**src/rtl/bcd_counter_pkg.sv**
```systemverilog
// bcd_counter_pkg
// Shared constants for the BCD up/down counter: digit width, the
// active-low seven-segment codes (gfedcba, bit 6 = g) and a decoder helper.
package bcd_counter_pkg;

    localparam int unsigned BCD_W = 4;

    localparam logic [6:0] SEG_0     = 7'b1000000;
    localparam logic [6:0] SEG_1     = 7'b1111001;
    localparam logic [6:0] SEG_2     = 7'b0100100;
    localparam logic [6:0] SEG_3     = 7'b0110000;
    localparam logic [6:0] SEG_4     = 7'b0011001;
    localparam logic [6:0] SEG_5     = 7'b0010010;
    localparam logic [6:0] SEG_6     = 7'b0000010;
    localparam logic [6:0] SEG_7     = 7'b1111000;
    localparam logic [6:0] SEG_8     = 7'b0000000;
    localparam logic [6:0] SEG_9     = 7'b0010000;
    localparam logic [6:0] SEG_BLANK = 7'b1111111;

    function automatic logic [6:0] seg_decode(input logic [BCD_W-1:0] value);
        case (value)
            4'd0:    seg_decode = SEG_0;
            4'd1:    seg_decode = SEG_1;
            4'd2:    seg_decode = SEG_2;
            4'd3:    seg_decode = SEG_3;
            4'd4:    seg_decode = SEG_4;
            4'd5:    seg_decode = SEG_5;
            4'd6:    seg_decode = SEG_6;
            4'd7:    seg_decode = SEG_7;
            4'd8:    seg_decode = SEG_8;
            4'd9:    seg_decode = SEG_9;
            default: seg_decode = SEG_BLANK;
        endcase
    endfunction

endpackage

```
**src/rtl/bcd_counter_top_btn_debounce.sv**
```systemverilog
// btn_debounce
// Synchronises a raw button, qualifies it over DEBOUNCE_CYCLES identical
// samples and produces a one-cycle pulse on each rising edge of the clean level.
// Ports:
//   clk, rst : clock, asynchronous active-high reset
//   btn      : raw asynchronous button input
//   level    : debounced level
//   rise     : single-cycle pulse, high in the cycle after level rises
module btn_debounce #(
    parameter int unsigned DEBOUNCE_CYCLES = 250000
) (
    input  logic clk,
    input  logic rst,
    input  logic btn,
    output logic level,
    output logic rise
);
    import bcd_counter_pkg::*;

    localparam int unsigned CW = (DEBOUNCE_CYCLES > 1) ? $clog2(DEBOUNCE_CYCLES) : 1;
    localparam logic [CW-1:0] CNT_LAST = CW'(DEBOUNCE_CYCLES - 1);

    logic [1:0]    sync;
    logic [CW-1:0] cnt;
    logic          level_d;

    always_ff @(posedge clk or posedge rst) begin
        if (rst) begin
            sync    <= '0;
            cnt     <= '0;
            level   <= 1'b0;
            level_d <= 1'b0;
        end else begin
            sync    <= {sync[0], btn};
            level_d <= level;
            // Counter runs only while the sample disagrees with the clean
            // level; the DEBOUNCE_CYCLES-th disagreeing sample flips it.
            if (sync[1] == level) begin
                cnt <= '0;
            end else if (cnt == CNT_LAST) begin
                level <= sync[1];
                cnt   <= '0;
            end else begin
                cnt <= cnt + 1'b1;
            end
        end
    end

    assign rise = level & ~level_d;

endmodule

```
**src/rtl/bcd_counter_top.sv**
```systemverilog
// bcd_counter_top
// Debounced two-button BCD up/down counter with a multiplexed
// seven-segment display driver.
// Ports:
//   clk, rst   : clock, asynchronous active-high reset
//   Btn1, Btn2 : raw count-up / count-down buttons
//   Led1       : registered debounced Btn1 level
//   Count      : packed BCD count, digit 0 in [3:0]
//   Leds7Seg   : active-low segments (gfedcba) of the scanned digit
//   Enable7Seg : active-low one-hot digit enable
module bcd_counter_top #(
    parameter int unsigned DIGITS          = 4,
    parameter int unsigned DEBOUNCE_CYCLES = 250000,
    parameter int unsigned REFRESH_CYCLES  = 50000,
    parameter int unsigned LZ_BLANK        = 0
) (
    input  logic                  clk,
    input  logic                  rst,
    input  logic                  Btn1,
    input  logic                  Btn2,
    output logic                  Led1,
    output logic [4*DIGITS-1:0]   Count,
    output logic [6:0]            Leds7Seg,
    output logic [DIGITS-1:0]     Enable7Seg
);
    import bcd_counter_pkg::*;

    localparam int unsigned RW = (REFRESH_CYCLES > 1) ? $clog2(REFRESH_CYCLES) : 1;
    localparam int unsigned IW = (DIGITS > 1) ? $clog2(DIGITS) : 1;
    localparam logic [RW-1:0] REF_LAST = RW'(REFRESH_CYCLES - 1);
    localparam logic [IW-1:0] IDX_LAST = IW'(DIGITS - 1);

    logic up_level, up_pulse, down_level, down_pulse;

    btn_debounce #(.DEBOUNCE_CYCLES(DEBOUNCE_CYCLES)) u_db_up (
        .clk   (clk),
        .rst   (rst),
        .btn   (Btn1),
        .level (up_level),
        .rise  (up_pulse)
    );

    btn_debounce #(.DEBOUNCE_CYCLES(DEBOUNCE_CYCLES)) u_db_down (
        .clk   (clk),
        .rst   (rst),
        .btn   (Btn2),
        .level (down_level),
        .rise  (down_pulse)
    );

    // Decimal increment/decrement with carry/borrow rippling across digits.
    logic [BCD_W*DIGITS-1:0] count_inc, count_dec;
    logic                    carry, borrow;
    logic [BCD_W-1:0]        dig;

    always_comb begin
        count_inc = Count;
        count_dec = Count;
        carry     = 1'b1;
        borrow    = 1'b1;
        dig       = '0;
        for (int unsigned i = 0; i < DIGITS; i++) begin
            dig = Count[i*BCD_W +: BCD_W];
            if (carry) begin
                if (dig >= 4'd9) begin
                    count_inc[i*BCD_W +: BCD_W] = 4'd0;
                end else begin
                    count_inc[i*BCD_W +: BCD_W] = dig + 4'd1;
                    carry = 1'b0;
                end
            end
            if (borrow) begin
                if (dig == 4'd0) begin
                    count_dec[i*BCD_W +: BCD_W] = 4'd9;
                end else begin
                    count_dec[i*BCD_W +: BCD_W] = dig - 4'd1;
                    borrow = 1'b0;
                end
            end
        end
    end

    always_ff @(posedge clk or posedge rst) begin
        if (rst) begin
            Count <= '0;
            Led1  <= 1'b0;
        end else begin
            Led1 <= up_level;
            if (up_pulse && down_pulse) begin
                Count <= '0;
            end else if (up_pulse) begin
                Count <= count_inc;
            end else if (down_pulse) begin
                Count <= count_dec;
            end
        end
    end

    // Display scan
    logic [RW-1:0] ref_cnt;
    logic [IW-1:0] digit_idx;

    always_ff @(posedge clk or posedge rst) begin
        if (rst) begin
            ref_cnt   <= '0;
            digit_idx <= '0;
        end else if (ref_cnt == REF_LAST) begin
            ref_cnt   <= '0;
            digit_idx <= (digit_idx == IDX_LAST) ? '0 : digit_idx + 1'b1;
        end else begin
            ref_cnt <= ref_cnt + 1'b1;
        end
    end

    logic [BCD_W-1:0] cur_digit;
    logic             upper_zero;
    int unsigned      idx;

    always_comb begin
        idx        = 32'(digit_idx);
        cur_digit  = Count[idx*BCD_W +: BCD_W];
        Enable7Seg = '1;
        Enable7Seg[digit_idx] = 1'b0;
        // Blank when this digit and every digit above it are zero.
        upper_zero = 1'b1;
        for (int unsigned i = 0; i < DIGITS; i++) begin
            if (i >= idx && Count[i*BCD_W +: BCD_W] != 4'd0) begin
                upper_zero = 1'b0;
            end
        end
        if (LZ_BLANK != 0 && idx != 0 && upper_zero) begin
            Leds7Seg = SEG_BLANK;
        end else begin
            Leds7Seg = seg_decode(cur_digit);
        end
    end

endmodule

```
**config.mk**
```make
export PLATFORM = ihp-sg13g2
export DESIGN_NAME = bcd_counter_top
export DESIGN_NICKNAME = d
export VERILOG_FILES = /design/src/rtl/bcd_counter_pkg.sv /design/src/rtl/bcd_counter_top_btn_debounce.sv /design/src/rtl/bcd_counter_top.sv
export SDC_FILE = /design/constraint.sdc
export NUM_CORES = 1
export LEC_CHECK = 0
export CORE_MARGIN = 20
export CORE_UTILIZATION = 35
export DETAILED_ROUTE_END_ITERATION = 16
export DONT_BUFFER_PORTS = 1
export SETUP_SLACK_MARGIN = 0.5
export SYNTH_ARGS = -nofsm -noshare
export SYNTH_HDL_FRONTEND = slang
export SYNTH_HIERARCHICAL = 1
export SYNTH_SLANG_ARGS = --single-unit
```
**constraint.sdc**
```tcl
create_clock -name clk -period 2.8 [get_ports clk]
set_input_delay 0.28 -clock clk [delete_from_list [all_inputs] [get_ports clk]]
set_output_delay 0.28 -clock clk [all_outputs]
set_load 0.05 [all_outputs]
```
**ihp-sg13g2_excerpts/config.mk**
```make
# Some lines of ihp-sg13g2/config.mk
# The design's config.mk overrides what is set with ?=.
export DONT_USE_CELLS += \
sg13g2_lgcp_1 \
sg13g2_sighold \
sg13g2_slgcp_1 \
sg13g2_dfrbp_2
export CORE_MARGIN ?= 17.5
export PLACE_DENSITY ?= 0.65
export MIN_ROUTING_LAYER    ?= Metal2
export MAX_ROUTING_LAYER    ?= Metal5
```
**ihp-sg13g2_excerpts/tech.lef**
```lef
# Some lines of ihp-sg13g2/lef/sg13g2_tech.lef
LAYER Metal1
  TYPE ROUTING ;
  DIRECTION HORIZONTAL ;
  PITCH 0.42 ;
  WIDTH 0.16 ;
END Metal1
LAYER Metal2
  TYPE ROUTING ;
  DIRECTION VERTICAL ;
  PITCH 0.48 ;
  WIDTH 0.20 ;
END Metal2
LAYER Metal3
  TYPE ROUTING ;
  DIRECTION HORIZONTAL ;
  PITCH 0.42 ;
  WIDTH 0.20 ;
END Metal3
LAYER Metal4
  TYPE ROUTING ;
  DIRECTION VERTICAL ;
  PITCH 0.48 ;
  WIDTH 0.20 ;
END Metal4
LAYER Metal5
  TYPE ROUTING ;
  DIRECTION HORIZONTAL ;
  PITCH 0.42 ;
  WIDTH 0.20 ;
END Metal5
# Some lines of ihp-sg13g2/lef/sg13g2_stdcell.lef
SITE CoreSite
  CLASS CORE ;
  SIZE 0.48 BY 3.78 ;
END CoreSite
```
**ihp-sg13g2_excerpts/setRC.tcl**
```tcl
# Some lines of ihp-sg13g2/setRC.tcl
# kohm/um and pF/um, for estimates until the routed wires are extracted.
set_layer_rc -layer Metal2 -resistance 2.53519E-03 -capacitance 1.69121E-04
set_layer_rc -layer Metal3 -resistance 1.54329E-03 -capacitance 1.82832E-04
set_layer_rc -layer Metal4 -resistance 6.31424E-04 -capacitance 1.66454E-04
set_layer_rc -layer Metal5 -resistance 6.84051E-04 -capacitance 8.57431E-05
set_wire_rc -signal -resistance 2.07259E-03 -capacitance 1.73072E-04
set_wire_rc -clock -resistance 2.48603E-03 -capacitance 1.44812E-04
```
**ihp-sg13g2_excerpts/cells.lib**
```liberty
/* Parts of the Liberty data used for synthesis and timing (excerpt, values as in the source). It
   holds, for a selection of cell families, the type with the most total area after synthesis of the
   first run. Some cells of the worst setup path after synthesis of the first run are included. Some
   of that path's arcs have their delay table, with only the index points near the path's slews and
   loads. Everything else is left out. */
/* ihp-sg13g2/lib/sg13g2_stdcell_typ_1p20V_25C.lib */
library (sg13g2_stdcell_typ_1p20V_25C) {
  delay_model : table_lookup;
  capacitive_load_unit (1,pf);
  leakage_power_unit : "1pW";
  time_unit : "1ns";
  voltage_unit : "1V";
  input_threshold_pct_fall : 50;
  input_threshold_pct_rise : 50;
  nom_temperature : 25;
  nom_voltage : 1.2;
  output_threshold_pct_fall : 50;
  output_threshold_pct_rise : 50;
  slew_lower_threshold_pct_fall : 20;
  slew_lower_threshold_pct_rise : 20;
  slew_upper_threshold_pct_fall : 80;
  slew_upper_threshold_pct_rise : 80;
  operating_conditions (sg13g2_stdcell_typ_1p20V_25C) {
    process : 1;
    temperature : 25;
    voltage : 1.2;
  }
  lu_table_template (TIMING_DELAY_7x7ds1) {
    variable_1 : input_net_transition;
    variable_2 : total_output_net_capacitance;
  }
  cell (sg13g2_buf_1) {
    area : 7.2576;
    pin (X) {
      direction : "output";
      function : "A";
      max_capacitance : 0.3;
      timing () {
        related_pin : "A";
        timing_sense : positive_unate;
        timing_type : combinational;
        cell_rise (TIMING_DELAY_7x7ds1) {
          index_1 ("0.0966, 0.174, 0.3294");
          index_2 ("0.001, 0.0234, 0.039, 0.0648");
          values ( \
            "0.0829743, 0.149228, 0.192875, 0.26469", \
            "0.103788, 0.170779, 0.214343, 0.286279", \
            "0.132908, 0.202704, 0.246186, 0.317797" \
          );
        }
      }
    }
    pin (A) {
      direction : "input";
      capacitance : 0.00226339;
      rise_capacitance : 0.00229273;
      fall_capacitance : 0.00223405;
    }
  }
  cell (sg13g2_dfrbpq_1) {
    area : 48.9888;
    cell_leakage_power : 510.516;
    pin (Q) {
      direction : "output";
      function : "IQ";
      max_capacitance : 0.3;
      timing () {
        related_pin : "CLK";
        timing_sense : non_unate;
        timing_type : rising_edge;
        cell_rise (TIMING_DELAY_7x7ds1) {
          index_1 ("0.0186, 0.0966, 0.174");
          index_2 ("0.0234, 0.039, 0.0648");
          values ( \
            "0.221556, 0.264872, 0.336742", \
            "0.259702, 0.303134, 0.374646", \
            "0.28525, 0.328671, 0.400172" \
          );
        }
      }
    }
    pin (CLK) {
      direction : "input";
      capacitance : 0.00276968;
      rise_capacitance : 0.00296935;
      fall_capacitance : 0.00253673;
    }
    pin (D) {
      direction : "input";
      capacitance : 0.00141962;
      rise_capacitance : 0.00140953;
      fall_capacitance : 0.00142972;
    }
    pin (RESET_B) {
      direction : "input";
      capacitance : 0.00508666;
      rise_capacitance : 0.00509659;
      fall_capacitance : 0.00507838;
    }
    ff (IQ,IQN) {
      clear : "RESET_B'";
      clocked_on : "CLK";
      next_state : "D";
    }
  }
  cell (sg13g2_mux4_1) {
    area : 38.1024;
    pin (X) {
      direction : "output";
      function : "(A0*(!S0*!S1))+(A1*(S0*!S1))+(A2*(!S0*S1))+(A3*(S0*S1))";
      max_capacitance : 0.3;
      timing () {
        related_pin : "A1";
        timing_sense : positive_unate;
        timing_type : combinational;
        cell_rise (TIMING_DELAY_7x7ds1) {
          index_1 ("0.0186, 0.0966, 0.174");
          index_2 ("0.001, 0.0234");
          values ( \
            "0.133116, 0.212433", \
            "0.16857, 0.248164", \
            "0.196474, 0.276974" \
          );
        }
      }
    }
    pin (A0) {
      direction : "input";
      capacitance : 0.0027824;
      rise_capacitance : 0.00282588;
      fall_capacitance : 0.00273892;
    }
    pin (A1) {
      direction : "input";
      capacitance : 0.00275974;
      rise_capacitance : 0.00280055;
      fall_capacitance : 0.00271894;
    }
    pin (A2) {
      direction : "input";
      capacitance : 0.00278105;
      rise_capacitance : 0.0028228;
      fall_capacitance : 0.0027393;
    }
    pin (A3) {
      direction : "input";
      capacitance : 0.00284281;
      rise_capacitance : 0.00288339;
      fall_capacitance : 0.00280222;
    }
    pin (S0) {
      direction : "input";
      capacitance : 0.00824878;
      rise_capacitance : 0.00983066;
      fall_capacitance : 0.0066669;
    }
    pin (S1) {
      direction : "input";
      capacitance : 0.00501805;
      rise_capacitance : 0.0050733;
      fall_capacitance : 0.0049628;
    }
  }
  cell (sg13g2_nor2_1) {
    area : 7.2576;
    cell_leakage_power : 82.9235;
    pin (Y) {
      direction : "output";
      function : "!(A+B)";
      max_capacitance : 0.3;
      timing () {
        related_pin : "A";
        timing_sense : negative_unate;
        timing_type : combinational;
        cell_fall (TIMING_DELAY_7x7ds1) {
          index_1 ("0.0966, 0.174");
          index_2 ("0.001, 0.0234");
          values ( \
            "0.0514367, 0.123247", \
            "0.0665129, 0.158645" \
          );
        }
      }
    }
    pin (A) {
      direction : "input";
      capacitance : 0.00304068;
      rise_capacitance : 0.00301218;
      fall_capacitance : 0.00306918;
    }
    pin (B) {
      direction : "input";
      capacitance : 0.00291906;
      rise_capacitance : 0.00299277;
      fall_capacitance : 0.00284534;
    }
  }
  cell (sg13g2_nor2b_1) {
    area : 9.072;
    pin (Y) {
      direction : "output";
      function : "!(A+!B_N)";
      max_capacitance : 0.3;
      timing () {
        related_pin : "B_N";
        timing_sense : positive_unate;
        timing_type : combinational;
        cell_rise (TIMING_DELAY_7x7ds1) {
          index_1 ("0.0186, 0.0966, 0.174");
          index_2 ("0.001, 0.0234, 0.039");
          values ( \
            "0.0718906, 0.203199, 0.292994", \
            "0.105429, 0.236985, 0.327056", \
            "0.126989, 0.258726, 0.348764" \
          );
        }
      }
    }
    pin (A) {
      direction : "input";
      capacitance : 0.00292348;
      rise_capacitance : 0.00299738;
      fall_capacitance : 0.00284958;
    }
    pin (B_N) {
      direction : "input";
      capacitance : 0.00226593;
      rise_capacitance : 0.00229613;
      fall_capacitance : 0.00223574;
    }
  }
  cell (sg13g2_o21ai_1) {
    area : 9.072;
    cell_leakage_power : 126.64;
    pin (Y) {
      direction : "output";
      function : "!((A1+A2)*B1)";
      max_capacitance : 0.3;
    }
    pin (A1) {
      direction : "input";
      capacitance : 0.00337155;
      rise_capacitance : 0.00346418;
      fall_capacitance : 0.00327892;
    }
    pin (A2) {
      direction : "input";
      capacitance : 0.0033406;
      rise_capacitance : 0.00352754;
      fall_capacitance : 0.00315366;
    }
    pin (B1) {
      direction : "input";
      capacitance : 0.00320963;
      rise_capacitance : 0.00329962;
      fall_capacitance : 0.00311964;
    }
  }
  cell (sg13g2_xnor2_1) {
    area : 14.5152;
    cell_leakage_power : 194.767;
    pin (Y) {
      direction : "output";
      function : "!(A^B)";
      max_capacitance : 0.3;
    }
    pin (A) {
      direction : "input";
      capacitance : 0.00562179;
      rise_capacitance : 0.00565498;
      fall_capacitance : 0.0055886;
    }
    pin (B) {
      direction : "input";
      capacitance : 0.00508831;
      rise_capacitance : 0.00510961;
      fall_capacitance : 0.00506701;
    }
  }
}
```
Word-level counts from Yosys, hierarchy flattened
Memory sizes are Yosys's and may differ from the RTL's.
Cells that the tools add are included.
Cells by class
  add/sub/neg operators: 12
  order comparisons: 6
  equality and inequality tests: 9
  shift-type cells: 1
  mux-type cells: 35
  bitwise operators: 7
  reductions and logical operators: 15
Operators by type and width (count)
  18-bit 2-to-1 mux: 4
  16-bit 2-to-1 mux: 4
  4-bit 2-to-1 mux: 14
  18-bit by 1-bit adder with 18-bit output, second input constant: 2
  18-bit == test, second input constant: 2
  16-bit by 1-bit adder with 16-bit output, second input constant: 1
  4-bit by 1-bit adder with 4-bit output, second input constant: 4
  16-bit == test, second input constant: 1
  4-bit greater-or-equal comparator, second input constant: 4
  4-bit zero test: 4
  16-bit by 5-bit indexed part select with 4-bit output: 1
  4-bit by 1-bit subtractor with 4-bit output, second input constant: 4
  3-bit nonzero test: 4
  1-bit 2-to-1 mux: 11
  3-bit by 1-bit != test with 1-bit output, second input constant: 3
  3-bit AND reduction: 3
  1-bit NOT: 4
  4-bit NOT: 1
  2-bit AND reduction: 2
  2-bit by 3-bit < comparator with 1-bit output, second input constant: 1
  2-bit by 1-bit adder with 2-bit output, second input constant: 1
  1-bit AND: 2
  1-bit demux with 2-bit select: 1
  1-bit == test: 2
  4 further kinds: 5
Word-level totals
  flip-flop bits (word level): 78
  bits in read-only memories: 112
  input bits: 4
  output and inout bits: 28
  word-level logic and storage cells: 100
  memories kept: 1
Memories
  (no name shown): depth 16, bits a word 7, rd ports 1, clocked after Yosys merged registers in 0, write ports 0, line bcd_counter_pkg.sv:21  | case (value)

Longest topological paths before layout
Gate-level depths: netlist of the first run.
  depth after elaboration: 8
  depth in mapped cells: 8
  gate-level depth less buffers: 6

Cells and area by module
The synthesis of the first run kept the hierarchy.
Modules (own cells, without submodules)
  bcd_counter_top: instances 1, cells an instance 291, area each 4350.6 sq um, sequential area each 1714.6 sq um
  btn_debounce: instances 2, cells an instance 104, area each 1897.9 sq um, sequential area each 1077.8 sq um

Least setup slack after synthesis of the first run
No wires, ideal clock.
  path kind: register to output
  from: register Count[8]
  to: output port Leds7Seg[0]
  arrival time: 1324 ps
  data required time: 2520 ps
  slack: 1196 ps
  cell stages (with the launch flop): 6
  buffers on the path: 1
  cell sequence: dfrbpq_1 buf_1 mux4_1 nor2b_1 nor2_1 nor2_1
On the way
  cells in the longest elaborated chain, start to end: 2
Ends and longest elaborated chain
  start: declaration: line bcd_counter_top.sv:22  | output logic [4*DIGITS-1:0] Count,
  start signal: assignment: line bcd_counter_top.sv:92  | Count <= count_inc;
  start signal: assignment: line bcd_counter_top.sv:94  | Count <= count_dec;
  16-bit by 5-bit indexed part select with 4-bit output: line bcd_counter_top.sv:121  | cur_digit = Count[idx*BCD_W +: BCD_W];
  memory read 16 x 7 bit
  end: declaration: line bcd_counter_top.sv:23  | output logic [6:0] Leds7Seg,
Every way passes these cells.

Worst setup path in the final report of the first run
  from: register digit_idx[1]
  to: output port Leds7Seg[0]
On the way
  cells in the longest elaborated chain, start to end: 2
Ends and longest elaborated chain
  start: declaration: line bcd_counter_top.sv:101  | logic [IW-1:0] digit_idx;
  start signal: assignment: line bcd_counter_top.sv:109  | digit_idx <= (digit_idx == IDX_LAST) ? '0 : digit_idx + 1'b1;
  16-bit by 5-bit indexed part select with 4-bit output: line bcd_counter_top.sv:121
  memory read 16 x 7 bit
Every way passes these cells.

Use of the excerpt's cells after synthesis of the first run
Instances and area
  dfrbpq_1: count 79, area 3870.1 sq um
  xnor2_1: count 36, area 522.5 sq um
  nor2_1: count 67, area 486.3 sq um
  o21ai_1: count 33, area 299.4 sq um
  nor2b_1: count 18, area 163.3 sq um
  mux4_1: count 4, area 152.4 sq um
  buf_1: count 17, area 123.4 sq um
  types not in the excerpt (26): count 245, area 2528.9 sq um
  all cells: count 499, area 8146.3 sq um

Worst setup path after synthesis of the first run, arc by arc
No wires, ideal clock.
Start of the path
  path kind: register to output
  clock arrival at the launching flip-flop: 0.0000 ns
Arc by arc
  dfrbpq_1: arc CLK -> Q, transitions rise -> rise, input slew 0.0000 ns, load capacitance 0.0553 pF, cell delay 0.3011 ns
  buf_1: arc A -> X, transitions rise -> rise, input slew 0.2308 ns, load capacitance 0.0321 pF, cell delay 0.2066 ns
  mux4_1: arc A1 -> X, transitions rise -> rise, input slew 0.1398 ns, load capacitance 0.0230 pF, cell delay 0.2629 ns
  nor2b_1: arc B_N -> Y, transitions rise -> rise, input slew 0.1132 ns, load capacitance 0.0094 pF, cell delay 0.1594 ns
  nor2_1: arc A -> Y, transitions rise -> fall, input slew 0.1085 ns, load capacitance 0.0031 pF, cell delay 0.0607 ns
  nor2_1: arc A -> Y, transitions fall -> rise, input slew 0.0378 ns, load capacitance 0.0500 pF, cell delay 0.3337 ns
End of the path
  arrival time: 1.3244 ns
  data required time: 2.5200 ns
  slack: 1.1956 ns

==> results of run 1 <==
routing by layer:
metal,track usage,vias up,routed length [um]
Metal4,0,7,314
Metal2,0.1274,1589,6848
Metal3,0.07836,82,5862
Metal1,-,1846,-
Metal5,0,-,74
power by group through the flow:
stage               logic (uW)  clock network (uW)  registers, uW
floorplan                 20.3                   0           1550
global placement          28.9                   0           1550
detailed placement        29.4                   0           1550
CTS                       31.2                1230           1540
global route              33.9                1280           1540
finish                    30.1                1210           1540
worst max-delay path: stages, from the launching register on:
cell             delay (ps)
sg13g2_dfrbpq_1         230
sg13g2_buf_1            200
sg13g2_mux4_1           280
sg13g2_buf_1            140
sg13g2_nor2b_1          140
sg13g2_nor2_1            70
sg13g2_nor2_1           360
stage by stage:
step | util | instance area (um2) | cells | hold WS [ps] | total power [uW]
floorplan | - | 8147 | 499 | 183.6 | 1569
detailed placement | 0.3649 | 8185 | 512 | 184.2 | 1579
CTS | 0.4000 | 8972 | 532 | 192.0 | 2802
global placement | 0.3649 | 8185 | 512 | 185.3 | 1578
global route | 0.4000 | 8972 | 532 | 193.8 | 2847
finish | 0.4000 | 8972 | 532 | 191.7 | 2776
registers in the layout, summed over array words and instances (netlist names):
name               count
Count                 16
Led1                   1
digit_idx              2
ref_cnt               16
u_db_down/cnt         18
u_db_down/level        1
u_db_down/level_d      1
u_db_down/sync         2
u_db_up/cnt           18
u_db_up/level          1
u_db_up/level_d        1
u_db_up/sync           2
synth_stat cells:
| library cell | n | share of area |
|---|---|---|
| sg13g2_nand3b_1 | 6 | 0.0094 |
| sg13g2_nor2_1 | 67 | 0.060 |
| sg13g2_o21ai_1 | 33 | 0.037 |
| sg13g2_a221oi_1 | 3 | 0.0053 |
| sg13g2_or2_1 | 8 | 0.0089 |
| sg13g2_nor2b_1 | 18 | 0.020 |
| sg13g2_buf_1 | 17 | 0.015 |
| sg13g2_nand4_1 | 12 | 0.016 |
| sg13g2_buf_2 | 6 | 0.0067 |
| sg13g2_mux2_1 | 13 | 0.029 |
| sg13g2_nor4_1 | 11 | 0.015 |
| sg13g2_or3_1 | 2 | 0.0031 |
| sg13g2_mux2_2 | 1 | 0.0024 |
| sg13g2_and4_1 | 7 | 0.012 |
| sg13g2_or3_2 | 2 | 0.0036 |
| sg13g2_xor2_1 | 14 | 0.025 |
| sg13g2_and2_2 | 1 | 0.0013 |
| sg13g2_nand2b_1 | 7 | 0.0078 |
| sg13g2_a21oi_1 | 20 | 0.022 |
| sg13g2_nand2_1 | 37 | 0.033 |
| sg13g2_dfrbpq_1 | 79 | 0.48 |
| sg13g2_buf_4 | 4 | 0.0071 |
| sg13g2_nand3_1 | 18 | 0.020 |
| sg13g2_a21oi_2 | 2 | 0.0036 |
| sg13g2_buf_8 | 1 | 0.0029 |
| sg13g2_xnor2_1 | 36 | 0.064 |
| sg13g2_inv_1 | 24 | 0.016 |
| sg13g2_and2_1 | 3 | 0.0033 |
| sg13g2_a21o_1 | 6 | 0.0094 |
| sg13g2_mux4_1 | 4 | 0.019 |
| sg13g2_or4_1 | 6 | 0.011 |
| sg13g2_nor3_1 | 22 | 0.024 |
| sg13g2_a22oi_1 | 9 | 0.012 |
cell families after synthesis:
kind of cell,count (synthesis),share of synthesized area
AND/OR/NAND/NOR,227,0.2486
flip-flops,79,0.4751
AO/OA/AOI/OAI,73,0.08927
buffers and inverters,52,0.04789
XOR/XNOR,50,0.08909
multiplexers,18,0.05011
final cells by class:
cell class                      count  share of cell area
Clock buffer                       17             0.08352
Timing Repair Buffer               43             0.03680
Inverter                           24             0.01456
Clock inverter                      1           0.0006067
Multi-Input combinational cell    368              0.4332
Sequential cell                    79              0.4313
layout by cell type, fill, tap and decap left out, types with 2 or more instances in the layout:
cell type             instances
sg13g2_xor2_1                14
sg13g2_and4_1                 7
sg13g2_or3_1                  2
sg13g2_nand4_1               12
sg13g2_nand3_1               18
sg13g2_nand2_1               37
sg13g2_dlygate4sd3_1          2
sg13g2_a22oi_1                9
sg13g2_nor2_1                67
sg13g2_nor3_1                22
sg13g2_a21oi_2                2
sg13g2_inv_1                 25
sg13g2_buf_1                 41
sg13g2_nand3b_1               6
sg13g2_or3_2                  2
sg13g2_nand2b_1               7
sg13g2_and2_1                 3
sg13g2_buf_16                16
sg13g2_dfrbpq_1              79
sg13g2_or2_1                  8
sg13g2_nor4_1                11
sg13g2_o21ai_1               33
sg13g2_or4_1                  6
sg13g2_mux2_1                13
sg13g2_a21oi_1               20
sg13g2_nor2b_1               18
sg13g2_a221oi_1               3
sg13g2_xnor2_1               36
sg13g2_mux4_1                 4
sg13g2_a21o_1                 6
timing repair:
| action | CTS | global route |
|---|---|---|
| endpoints found under the hold margin | 2 | 0 |
| hold buffers | 2 | 0 |
| setup buffers | 0 | 0 |
path summary, 6_finish.rpt:
kind | startpoint | to | slack [ps] | cells past startpoint
max | digit_idx[1] | Leds7Seg[0] | 800 | 6
min | u_db_down/sync[0] | u_db_down/sync[1] | 190 | 0
max reg2reg | u_db_down/level | Count[14] | 1180 | 8
min reg2reg | u_db_down/sync[0] | u_db_down/sync[1] | 190 | 0
max in group asynchronous | rst | Count[8] | 1850 | 4
min in group asynchronous | rst | ref_cnt[6] | 260 | 1
==> run_summary.xml, run 1 <==
<?xml version="1.0" encoding="UTF-8"?>
<metrics>
  <group name="detailed_routing">
    <metric name="route.detailed.wl_per_inst" unit="um">24.62</metric>
    <metric name="remaining_drc_errors" unit="">0</metric>
    <metric name="detailroute.via_count" unit="">3524</metric>
    <metric name="totalWireLength" unit="um">13100</metric>
    <metric name="antenna_violating_nets_post_route" unit="">0</metric>
    <metric name="post_drt_via_cell_ratio" unit="">6.624</metric>
    <metric name="drt-pass1-iter-count" unit="">4</metric>
    <metric name="detailedRoute.firstIterationViolations" unit="">219</metric>
  </group>
  <group name="floorplan">
    <metric name="tap-cell-count" unit="">0</metric>
    <metric name="initial_core_util" unit="">0.3632</metric>
    <metric name="dieHeight" unit="um">192.6</metric>
    <metric name="ioPinCount" unit="">32</metric>
    <metric name="fp.dieArea" unit="um2">37080</metric>
    <metric name="chipWidth" unit="um">192.6</metric>
    <metric name="core-area" unit="um2">22430</metric>
    <metric name="num_rows" unit="">39</metric>
  </group>
  <group name="critical_path">
    <metric name="critPathMaxFanout" unit="">8</metric>
    <metric name="critPathArrivalTime" unit="ps">1720</metric>
    <metric name="required" unit="ps">2520</metric>
    <metric name="setup.worst_path.end_class" unit="">output port</metric>
    <metric name="setup.worst_path.start_class" unit="">register</metric>
    <metric name="path_class" unit="">reg -&gt; out</metric>
  </group>
  <group name="timing">
    <metric name="clock.fmax" unit="GHz">0.5011</metric>
    <metric name="fin_skew" unit="ps">6.991</metric>
    <metric name="rsz0062_at_grt" unit="">no</metric>
    <metric name="setup_tns" unit="ps">0</metric>
    <metric name="report.final.setup_viol" unit="">0</metric>
    <metric name="layout_worst_path_cycle_share" unit="">0.7128</metric>
    <metric name="max_slew_margin_vs_limit" unit="">0.7748</metric>
    <metric name="worst_slew_pin_slew" unit="ps">564.5</metric>
    <metric name="number_of_failing_hold_endpoints_at_the_final_stage" unit="">0</metric>
    <metric name="timing_max_transition_violations_final" unit="">0</metric>
    <metric name="drv_fanout" unit="">1</metric>
    <metric name="final_critical_path_setup_slack" unit="ps">804.2</metric>
    <metric name="final.min_clock_period" unit="ps">1996</metric>
  </group>
  <group name="outcome">
    <metric name="failed_checks" unit="">fanout limit</metric>
    <metric name="run_status" unit="">finished, violations left</metric>
  </group>
  <group name="final_layout">
    <metric name="nets" unit="">537</metric>
    <metric name="area_used_by_sequential_logic_in_the_layout" unit="um2">3870</metric>
    <metric name="fillers" unit="">1368</metric>
    <metric name="n_antenna_cell" unit="">0</metric>
    <metric name="multiInputGateArea" unit="um2">3886</metric>
    <metric name="drive_gt1_frac" unit="">0.04323</metric>
    <metric name="layout-area-overhead-vs-synth" unit="%">10.13</metric>
  </group>
  <group name="pwr">
    <metric name="power_switching_share" unit="">0.1375</metric>
    <metric name="portion_of_total_power_attributed_to_the_clock_network" unit="">0.436</metric>
    <metric name="power.static_leakage" unit="uW">0.8886</metric>
    <metric name="share_comb_of_total_power" unit="">0.011</metric>
    <metric name="power.switching" unit="uW">381.6</metric>
    <metric name="power_density" unit="nW/um2">309.4</metric>
    <metric name="internal_power" unit="uW">2394</metric>
    <metric name="power.share.sequential" unit="">0.554</metric>
    <metric name="irDropWorstVdd" unit="mV">4.305</metric>
  </group>
  <group name="logic_synthesis">
    <metric name="yosys.cell_types.count" unit="">33</metric>
    <metric name="syn-instance-count" unit="">499</metric>
    <metric name="ys_ff_latch" unit="">79</metric>
    <metric name="synth_nets" unit="">503</metric>
    <metric name="yosys_warn_count" unit="">5</metric>
    <metric name="synthesis.area" unit="um2">8147</metric>
    <metric name="synth_seq_area_share" unit="">0.4751</metric>
    <metric name="postSynthAreaPerCell" unit="um2">16.33</metric>
  </group>
  <group name="clock_network">
    <metric name="clock_tree.buffer_depth" unit="">2</metric>
    <metric name="clk_root_buffer_cell" unit="">sg13g2_buf_8</metric>
    <metric name="cts.htree.levels" unit="">4</metric>
    <metric name="numCtsBuffers" unit="">17</metric>
    <metric name="postCtsResizedCells" unit="">0</metric>
    <metric name="clock_latency_on_the_worst_skew_pair" unit="ps">300</metric>
    <metric name="clkTransAtPathRegs" unit="ps">30</metric>
    <metric name="numClockSinks" unit="">79</metric>
    <metric name="tritoncts_clock_tree" unit="">built</metric>
  </group>
  <group name="placed_design">
    <metric name="post-dp-hpwl" unit="um">9955</metric>
    <metric name="gpl.final_weighted_congestion" unit="">0.4731</metric>
    <metric name="port_buffers" unit="">0</metric>
    <metric name="place_worst_setup_slack" unit="ps">1115</metric>
  </group>
  <group name="grt">
    <metric name="gr-usage-all-layers" unit="">0.05006</metric>
    <metric name="grt_pass1_vias" unit="">3527</metric>
    <metric name="grt_overflow" unit="">0</metric>
    <metric name="grt_antenna_before_repair" unit="">0</metric>
    <metric name="grt_start_max_net_pins" unit="">17</metric>
    <metric name="grt_first_pass_wirelength" unit="um">21740</metric>
  </group>
  <group name="worst_hold_path">
    <metric name="worst_hold_check_path_type" unit="">reg -&gt; reg</metric>
  </group>
  <group name="flow_run">
    <metric name="drv.max_cap_violation_count" unit="">0</metric>
  </group>
</metrics>
Power figures use the tool's default switching activity.
==> run 2, diff against run 1 <==
==> constraint.sdc (replaced) <==
create_clock -name clk -period 1.6 [get_ports clk]
set_input_delay 0.16 -clock clk [delete_from_list [all_inputs] [get_ports clk]]
set_output_delay 0.16 -clock clk [all_outputs]
set_load 0.05 [all_outputs]
==> run_summary.xml, run 2 (same netlist as run 1, synthesis figures left out) <==
<?xml version="1.0" encoding="UTF-8"?>
<metrics>
  <group name="pwr">
    <metric name="power_density" unit="nW/um2">488.7</metric>
    <metric name="power.static_leakage" unit="uW">0.8280</metric>
    <metric name="irDropWorstVdd" unit="mV">5.217</metric>
    <metric name="finalPower" unit="uW">5020</metric>
  </group>
  <group name="floorplan">
    <metric name="num_rows" unit="">39</metric>
    <metric name="ioPinCount" unit="">32</metric>
    <metric name="fp.dieArea" unit="um2">37080</metric>
    <metric name="tap-cell-count" unit="">0</metric>
    <metric name="core-area" unit="um2">22430</metric>
    <metric name="dieHeight" unit="um">192.6</metric>
    <metric name="initial_core_util" unit="">0.3632</metric>
    <metric name="chipWidth" unit="um">192.6</metric>
  </group>
  <group name="timing">
    <metric name="drv_fanout" unit="">1</metric>
    <metric name="timing_max_transition_violations_final" unit="">0</metric>
    <metric name="worst_slew_pin_slew" unit="ps">387.7</metric>
    <metric name="layout_worst_path_cycle_share" unit="">0.9365</metric>
    <metric name="fin_skew" unit="ps">9.619</metric>
    <metric name="clock.fmax" unit="GHz">0.6674</metric>
    <metric name="setup_tns" unit="ps">0</metric>
    <metric name="max_slew_margin_vs_limit" unit="">0.8454</metric>
    <metric name="rsz0062_at_grt" unit="">yes</metric>
    <metric name="report.final.setup_viol" unit="">0</metric>
    <metric name="number_of_failing_hold_endpoints_at_the_final_stage" unit="">0</metric>
    <metric name="final.min_clock_period" unit="ps">1498</metric>
  </group>
  <group name="critical_path">
    <metric name="required" unit="ps">1440</metric>
    <metric name="critPathMaxFanout" unit="">6</metric>
    <metric name="path_class" unit="">reg -&gt; out</metric>
    <metric name="critPathArrivalTime" unit="ps">1340</metric>
    <metric name="setup.worst_path.end_class" unit="">output port</metric>
    <metric name="setup.worst_path.start_class" unit="">register</metric>
    <metric name="timing.reg2reg.setup_slack" unit="ps">410</metric>
  </group>
  <group name="clock_network">
    <metric name="cts.htree.levels" unit="">4</metric>
    <metric name="numClockSinks" unit="">79</metric>
    <metric name="clock_tree.buffer_depth" unit="">2</metric>
    <metric name="clkTransAtPathRegs" unit="ps">30</metric>
    <metric name="tritoncts_clock_tree" unit="">built</metric>
    <metric name="clock_latency_on_the_worst_skew_pair" unit="ps">290</metric>
    <metric name="numCtsBuffers" unit="">17</metric>
    <metric name="clk_root_buffer_cell" unit="">sg13g2_buf_8</metric>
  </group>
  <group name="grt">
    <metric name="globalRoute.busiestLayer" unit="">Metal2</metric>
    <metric name="global_route.usage.metal2" unit="">0.1446</metric>
    <metric name="gr-usage-all-layers" unit="">0.05448</metric>
    <metric name="metal4_resource_use_gr" unit="">0.001094</metric>
    <metric name="grt_start_max_net_pins" unit="">17</metric>
    <metric name="groute.layer.metal3.usage" unit="">0.07986</metric>
    <metric name="grt_overflow" unit="">0</metric>
    <metric name="grt_antenna_before_repair" unit="">0</metric>
    <metric name="grt_first_pass_wirelength" unit="um">23590</metric>
    <metric name="grt_pass1_vias" unit="">3811</metric>
  </group>
  <group name="detailed_routing">
    <metric name="metal4_wl_post_dr" unit="um">582</metric>
    <metric name="detailedRoute.firstIterationViolations" unit="">218</metric>
    <metric name="post_drt_via_cell_ratio" unit="">6.344</metric>
    <metric name="metal3_length" unit="um">6095</metric>
    <metric name="remaining_drc_errors" unit="">0</metric>
    <metric name="route.detailed.wl_per_inst" unit="um">24.32</metric>
    <metric name="drt-metal2-wl" unit="um">8571</metric>
    <metric name="antenna_violating_nets_post_route" unit="">0</metric>
    <metric name="detailroute.via_count" unit="">3978</metric>
    <metric name="totalWireLength" unit="um">15250</metric>
    <metric name="drt-pass1-iter-count" unit="">4</metric>
  </group>
  <group name="placed_design">
    <metric name="port_buffers" unit="">0</metric>
    <metric name="placedCellCount" unit="">523</metric>
    <metric name="gpl.final_weighted_congestion" unit="">0.4691</metric>
    <metric name="post-dp-hpwl" unit="um">10340</metric>
  </group>
  <group name="outcome">
    <metric name="failed_checks" unit="">fanout limit</metric>
    <metric name="run_status" unit="">finished, violations left</metric>
  </group>
  <group name="final_layout">
    <metric name="n_antenna_cell" unit="">0</metric>
    <metric name="instances_no_fill" unit="">627</metric>
    <metric name="layout_top_registers" unit="">u_db_down/cnt: 18 flops, u_db_up/cnt: 18 flops</metric>
    <metric name="drive_gt1_frac" unit="">0.2392</metric>
    <metric name="layout_commonest_cell" unit="">sg13g2_buf_1</metric>
    <metric name="nets" unit="">618</metric>
    <metric name="layout-area-overhead-vs-synth" unit="%">26.08</metric>
    <metric name="layout.cells.most_common_list" unit="">87 x sg13g2_buf_1, 59 x sg13g2_nor2_1, 45 x sg13g2_dfrbpq_1</metric>
  </group>
  <group name="worst_hold_path">
    <metric name="worst_hold_check_path_type" unit="">in -&gt; async</metric>
  </group>
  <group name="flow_run">
    <metric name="drv.max_cap_violation_count" unit="">0</metric>
  </group>
</metrics>
-- run 2: cell type report --
cell class / count / area (um2)
Inverter: 24 / 141.5
Clock inverter: 1 / 5.443
Multi-Input combinational cell: 368 / 4110
Clock buffer: 31 / 851.0
Sequential cell: 79 / 3932
Fill cell: 1307 / 12160
Timing Repair Buffer: 124 / 1232
-- run 2: path summary, 6_finish.rpt --
path	endpoint	depth (start not counted)	startpoint
worst min-delay path	u_db_up/cnt[9]	1	rst
worst max-delay path	Leds7Seg[3]	6	Count[6]
max in group asynchronous	ref_cnt[7]	3	rst
min in group clk	u_db_up/sync[1]	0	u_db_up/sync[0]
worst max register to register	Count[9]	5	Count[6]
worst min register to register	u_db_up/sync[1]	0	u_db_up/sync[0]
-- run 2: critical path, cell delays in order (launching register included) --
cell and delay (ps):
sg13g2_dfrbpq_2 270, sg13g2_mux4_1 250, sg13g2_buf_2 90, sg13g2_or2_2 150
sg13g2_nand2_2 50, sg13g2_nand3_1 90, sg13g2_buf_4 130
-- run 2: where the power goes --
| group | internal (uW) | switching, uW | total (uW) |
|---|---|---|---|
| Combinational | 20.7 | 42.9 | 63.6 |
| Sequential | 2690 | 10.2 | 2700 |
| Clock | 1590 | 665 | 2260 |
| Total | 4300 | 718 | 5020 |
-- run 2: through the flow --
stage	area [um2]	utilization	setup slack [ps]	hold slack [ps]
after global routing	10270	0.4579	21.94	10.07
final	10270	0.4579	101.6	34.88
after global placement	8323	0.3710	264.4	184.6
after detailed placement	8323	0.3710	178.5	185.6
after CTS	9756	0.4349	107.8	35.54
after floorplan	8328	-	266.5	183.6
-- run 2: repair_timing --
item	4_1_cts	5_1_grt
setup buffers	40	30
hold endpoints to repair	2	0
gates cloned	0	0
pin swaps	19	39
hold buffers	2	0
resized for setup	53	61
setup endpoints to repair	49	48
-- run 2: per-layer routing --
| layer | vias to the layer above | share of wire |
|---|---|---|
| Metal1 | 2024 | - |
| Metal3 | 128 | 0.40 |
| Metal5 | - | 0 |
| Metal4 | 0 | 0.038 |
| Metal2 | 1826 | 0.56 |
==> run 3, diff against run 2 <==
--- a/config.mk
+++ b/config.mk
@@ -5,11 +5,11 @@
 export SDC_FILE = /design/constraint.sdc
 export NUM_CORES = 1
 export LEC_CHECK = 0
-export CORE_MARGIN = 20
 export CORE_UTILIZATION = 35
 export DETAILED_ROUTE_END_ITERATION = 16
 export DONT_BUFFER_PORTS = 1
 export SETUP_SLACK_MARGIN = 0.5
+export SKIP_LAST_GASP = 1
 export SYNTH_ARGS = -nofsm -noshare
 export SYNTH_HDL_FRONTEND = slang
 export SYNTH_HIERARCHICAL = 1
==> constraint.sdc (replaced) <==
create_clock -name clk -period 1.6 [get_ports clk]
set_input_delay 0.08 -clock clk [delete_from_list [all_inputs] [get_ports clk]]
set_output_delay 0.08 -clock clk [all_outputs]
set_load 0.05 [all_outputs]
==> run_summary.xml, run 3 (same netlist as run 1, synthesis figures left out) <==
<?xml version="1.0" encoding="UTF-8"?>
<metrics>
  <group name="outcome">
    <metric name="run_status" unit="">finished, violations left</metric>
    <metric name="failed_checks" unit="">fanout limit</metric>
  </group>
  <group name="flow_run">
    <metric name="drv.max_cap_violation_count" unit="">0</metric>
  </group>
  <group name="timing">
    <metric name="setup_tns" unit="ps">0</metric>
    <metric name="number_of_failing_hold_endpoints_at_the_final_stage" unit="">0</metric>
    <metric name="final.min_clock_period" unit="ps">1399</metric>
    <metric name="layout_worst_path_cycle_share" unit="">0.8745</metric>
    <metric name="timing_max_transition_violations_final" unit="">0</metric>
    <metric name="report.final.setup_viol" unit="">0</metric>
    <metric name="fin_skew" unit="ps">9.017</metric>
    <metric name="clock.fmax" unit="GHz">0.7147</metric>
    <metric name="max_slew_margin_vs_limit" unit="">0.8472</metric>
    <metric name="rsz0062_at_grt" unit="">yes</metric>
    <metric name="whs" unit="ps">81.86</metric>
    <metric name="drv_fanout" unit="">1</metric>
    <metric name="worst_slew_pin_slew" unit="ps">383.1</metric>
  </group>
  <group name="placed_design">
    <metric name="gpl.final_weighted_congestion" unit="">0.4942</metric>
    <metric name="port_buffers" unit="">0</metric>
    <metric name="post-dp-hpwl" unit="um">10150</metric>
  </group>
  <group name="final_layout">
    <metric name="layout_commonest_cell" unit="">sg13g2_buf_1</metric>
    <metric name="layout_top_registers" unit="">u_db_down/cnt: 18 flops, u_db_up/cnt: 18 flops</metric>
    <metric name="layout.cells.most_common_list" unit="">82 x sg13g2_buf_1, 59 x sg13g2_nor2_1, 46 x sg13g2_dfrbpq_1</metric>
    <metric name="drive_gt1_frac" unit="">0.2137</metric>
    <metric name="nets" unit="">604</metric>
    <metric name="multiInputGateArea" unit="um2">4082</metric>
    <metric name="fillers" unit="">1309</metric>
    <metric name="area_used_by_sequential_logic_in_the_layout" unit="um2">3930</metric>
    <metric name="n_antenna_cell" unit="">0</metric>
    <metric name="layout-area-overhead-vs-synth" unit="%">23.18</metric>
    <metric name="utilization" unit="">0.4474</metric>
  </group>
  <group name="clock_network">
    <metric name="clock_tree.buffer_depth" unit="">2</metric>
    <metric name="cts.htree.levels" unit="">4</metric>
    <metric name="numCtsBuffers" unit="">17</metric>
    <metric name="tritoncts_clock_tree" unit="">built</metric>
    <metric name="clkTransAtPathRegs" unit="ps">30</metric>
    <metric name="clock_latency_on_the_worst_skew_pair" unit="ps">300</metric>
    <metric name="clk_root_buffer_cell" unit="">sg13g2_buf_8</metric>
    <metric name="numClockSinks" unit="">79</metric>
  </group>
  <group name="pwr">
    <metric name="power.switching" unit="uW">714.0</metric>
    <metric name="portion_of_total_power_attributed_to_the_clock_network" unit="">0.450</metric>
    <metric name="power_density" unit="nW/um2">499.7</metric>
    <metric name="power.static_leakage" unit="uW">0.8409</metric>
    <metric name="power_switching_share" unit="">0.1424</metric>
    <metric name="power.share.sequential" unit="">0.537</metric>
    <metric name="share_comb_of_total_power" unit="">0.013</metric>
    <metric name="internal_power" unit="uW">4300</metric>
    <metric name="irDropWorstVdd" unit="mV">7.542</metric>
  </group>
  <group name="detailed_routing">
    <metric name="detailedRoute.firstIterationViolations" unit="">213</metric>
    <metric name="antenna_violating_nets_post_route" unit="">0</metric>
    <metric name="metal3_length" unit="um">6131</metric>
    <metric name="metal4_wl_post_dr" unit="um">463</metric>
    <metric name="route.detailed.wl_per_inst" unit="um">24.31</metric>
    <metric name="totalWireLength" unit="um">14900</metric>
    <metric name="post_drt_via_cell_ratio" unit="">6.281</metric>
    <metric name="drt-metal2-wl" unit="um">8304</metric>
    <metric name="drt-pass1-iter-count" unit="">4</metric>
    <metric name="remaining_drc_errors" unit="">0</metric>
    <metric name="detailroute.via_count" unit="">3850</metric>
  </group>
  <group name="critical_path">
    <metric name="setup.worst_path.end_class" unit="">output port</metric>
    <metric name="required" unit="ps">1520</metric>
    <metric name="critPathArrivalTime" unit="ps">1320</metric>
    <metric name="path_class" unit="">reg -&gt; out</metric>
    <metric name="setup.worst_path.start_class" unit="">register</metric>
    <metric name="critPathMaxFanout" unit="">5</metric>
  </group>
  <group name="grt">
    <metric name="grt_start_max_net_pins" unit="">17</metric>
    <metric name="grt_antenna_before_repair" unit="">0</metric>
    <metric name="grt_pass1_vias" unit="">3837</metric>
    <metric name="grt_overflow" unit="">0</metric>
    <metric name="gr-usage-all-layers" unit="">0.05591</metric>
    <metric name="grt_first_pass_wirelength" unit="um">23720</metric>
  </group>
  <group name="floorplan">
    <metric name="ioPinCount" unit="">32</metric>
    <metric name="fp.dieArea" unit="um2">35180</metric>
    <metric name="dieHeight" unit="um">187.6</metric>
    <metric name="chipWidth" unit="um">187.6</metric>
    <metric name="tap-cell-count" unit="">0</metric>
    <metric name="initial_core_util" unit="">0.3632</metric>
    <metric name="core-area" unit="um2">22430</metric>
    <metric name="num_rows" unit="">39</metric>
  </group>
  <group name="worst_hold_path">
    <metric name="worst_hold_check_path_type" unit="">in -&gt; async</metric>
  </group>
</metrics>
==> run 3: final timing paths <==
check                      slack (ps)            start  cells past startpoint                 to
setup reg to reg                  390         Count[1]                      6          Count[12]
setup / recovery                  200     digit_idx[1]                      5        Leds7Seg[6]
hold reg to reg                   190  u_db_up/sync[0]                      0    u_db_up/sync[1]
max in group asynchronous         730              rst                      4    u_db_up/cnt[16]
hold / removal                     80              rst                      1   u_db_down/cnt[6]
min in group clk                  190             Btn2                      1  u_db_down/sync[0]
==> run 3: worst max-delay path, stage by stage (launching register included) <==
cell	delay, ps
sg13g2_dfrbpq_2	240
sg13g2_mux4_1	280
sg13g2_buf_1	90
sg13g2_or2_1	140
sg13g2_o21ai_1	110
sg13g2_buf_4	160
==> run 3: timing repair <==
action,in CTS,in global routing
hold endpoints to repair,4,0
hold buffers,3,0
setup buffers,31,25
pin swaps,16,28
endpoints found under the setup margin,45,52
gates resized for setup,42,48
==> run 3: cell type report <==
| class | count | share of cell area |
|---|---|---|
| clock inverter | 1 | 0.0005424 |
| clock buffer | 31 | 0.08480 |
| multi-input combinational | 368 | 0.4068 |
| sequential | 79 | 0.3916 |
| inverter | 24 | 0.01320 |
| timing repair buffer | 110 | 0.1031 |
==> run 3: power groups by stage <==
stage	Combinational (uW)	Sequential [uW]	Clock, uW
finish	64.5	2700	2250
global route	73.0	2690	2370
CTS	61.3	2690	2290
detailed placement	53.6	2710	0
global placement	51.5	2710	0
floorplan	35.5	2710	0
==> run 3: layer usage <==
layer   part of all wire  vias to the layer above  track usage
Metal5                 0                        -            0
Metal4             0.031                        0    0.0002513
Metal3              0.41                      101      0.08535
Metal2              0.56                     1756       0.1447
Metal1                 -                     1993            -
==> run 3: stage by stage <==
stage | power, uW | setup WS [ps] | std cells | area [um2]
after global routing | 5134 | 112.0 | 613 | 10040
after global placement | 2765 | 251.7 | 522 | 8321
after CTS | 5041 | 207.5 | 588 | 9627
after detailed placement | 2767 | 206.5 | 522 | 8321
after floorplan | 2747 | 326.6 | 499 | 8330
final | 5015 | 200.8 | 613 | 10040
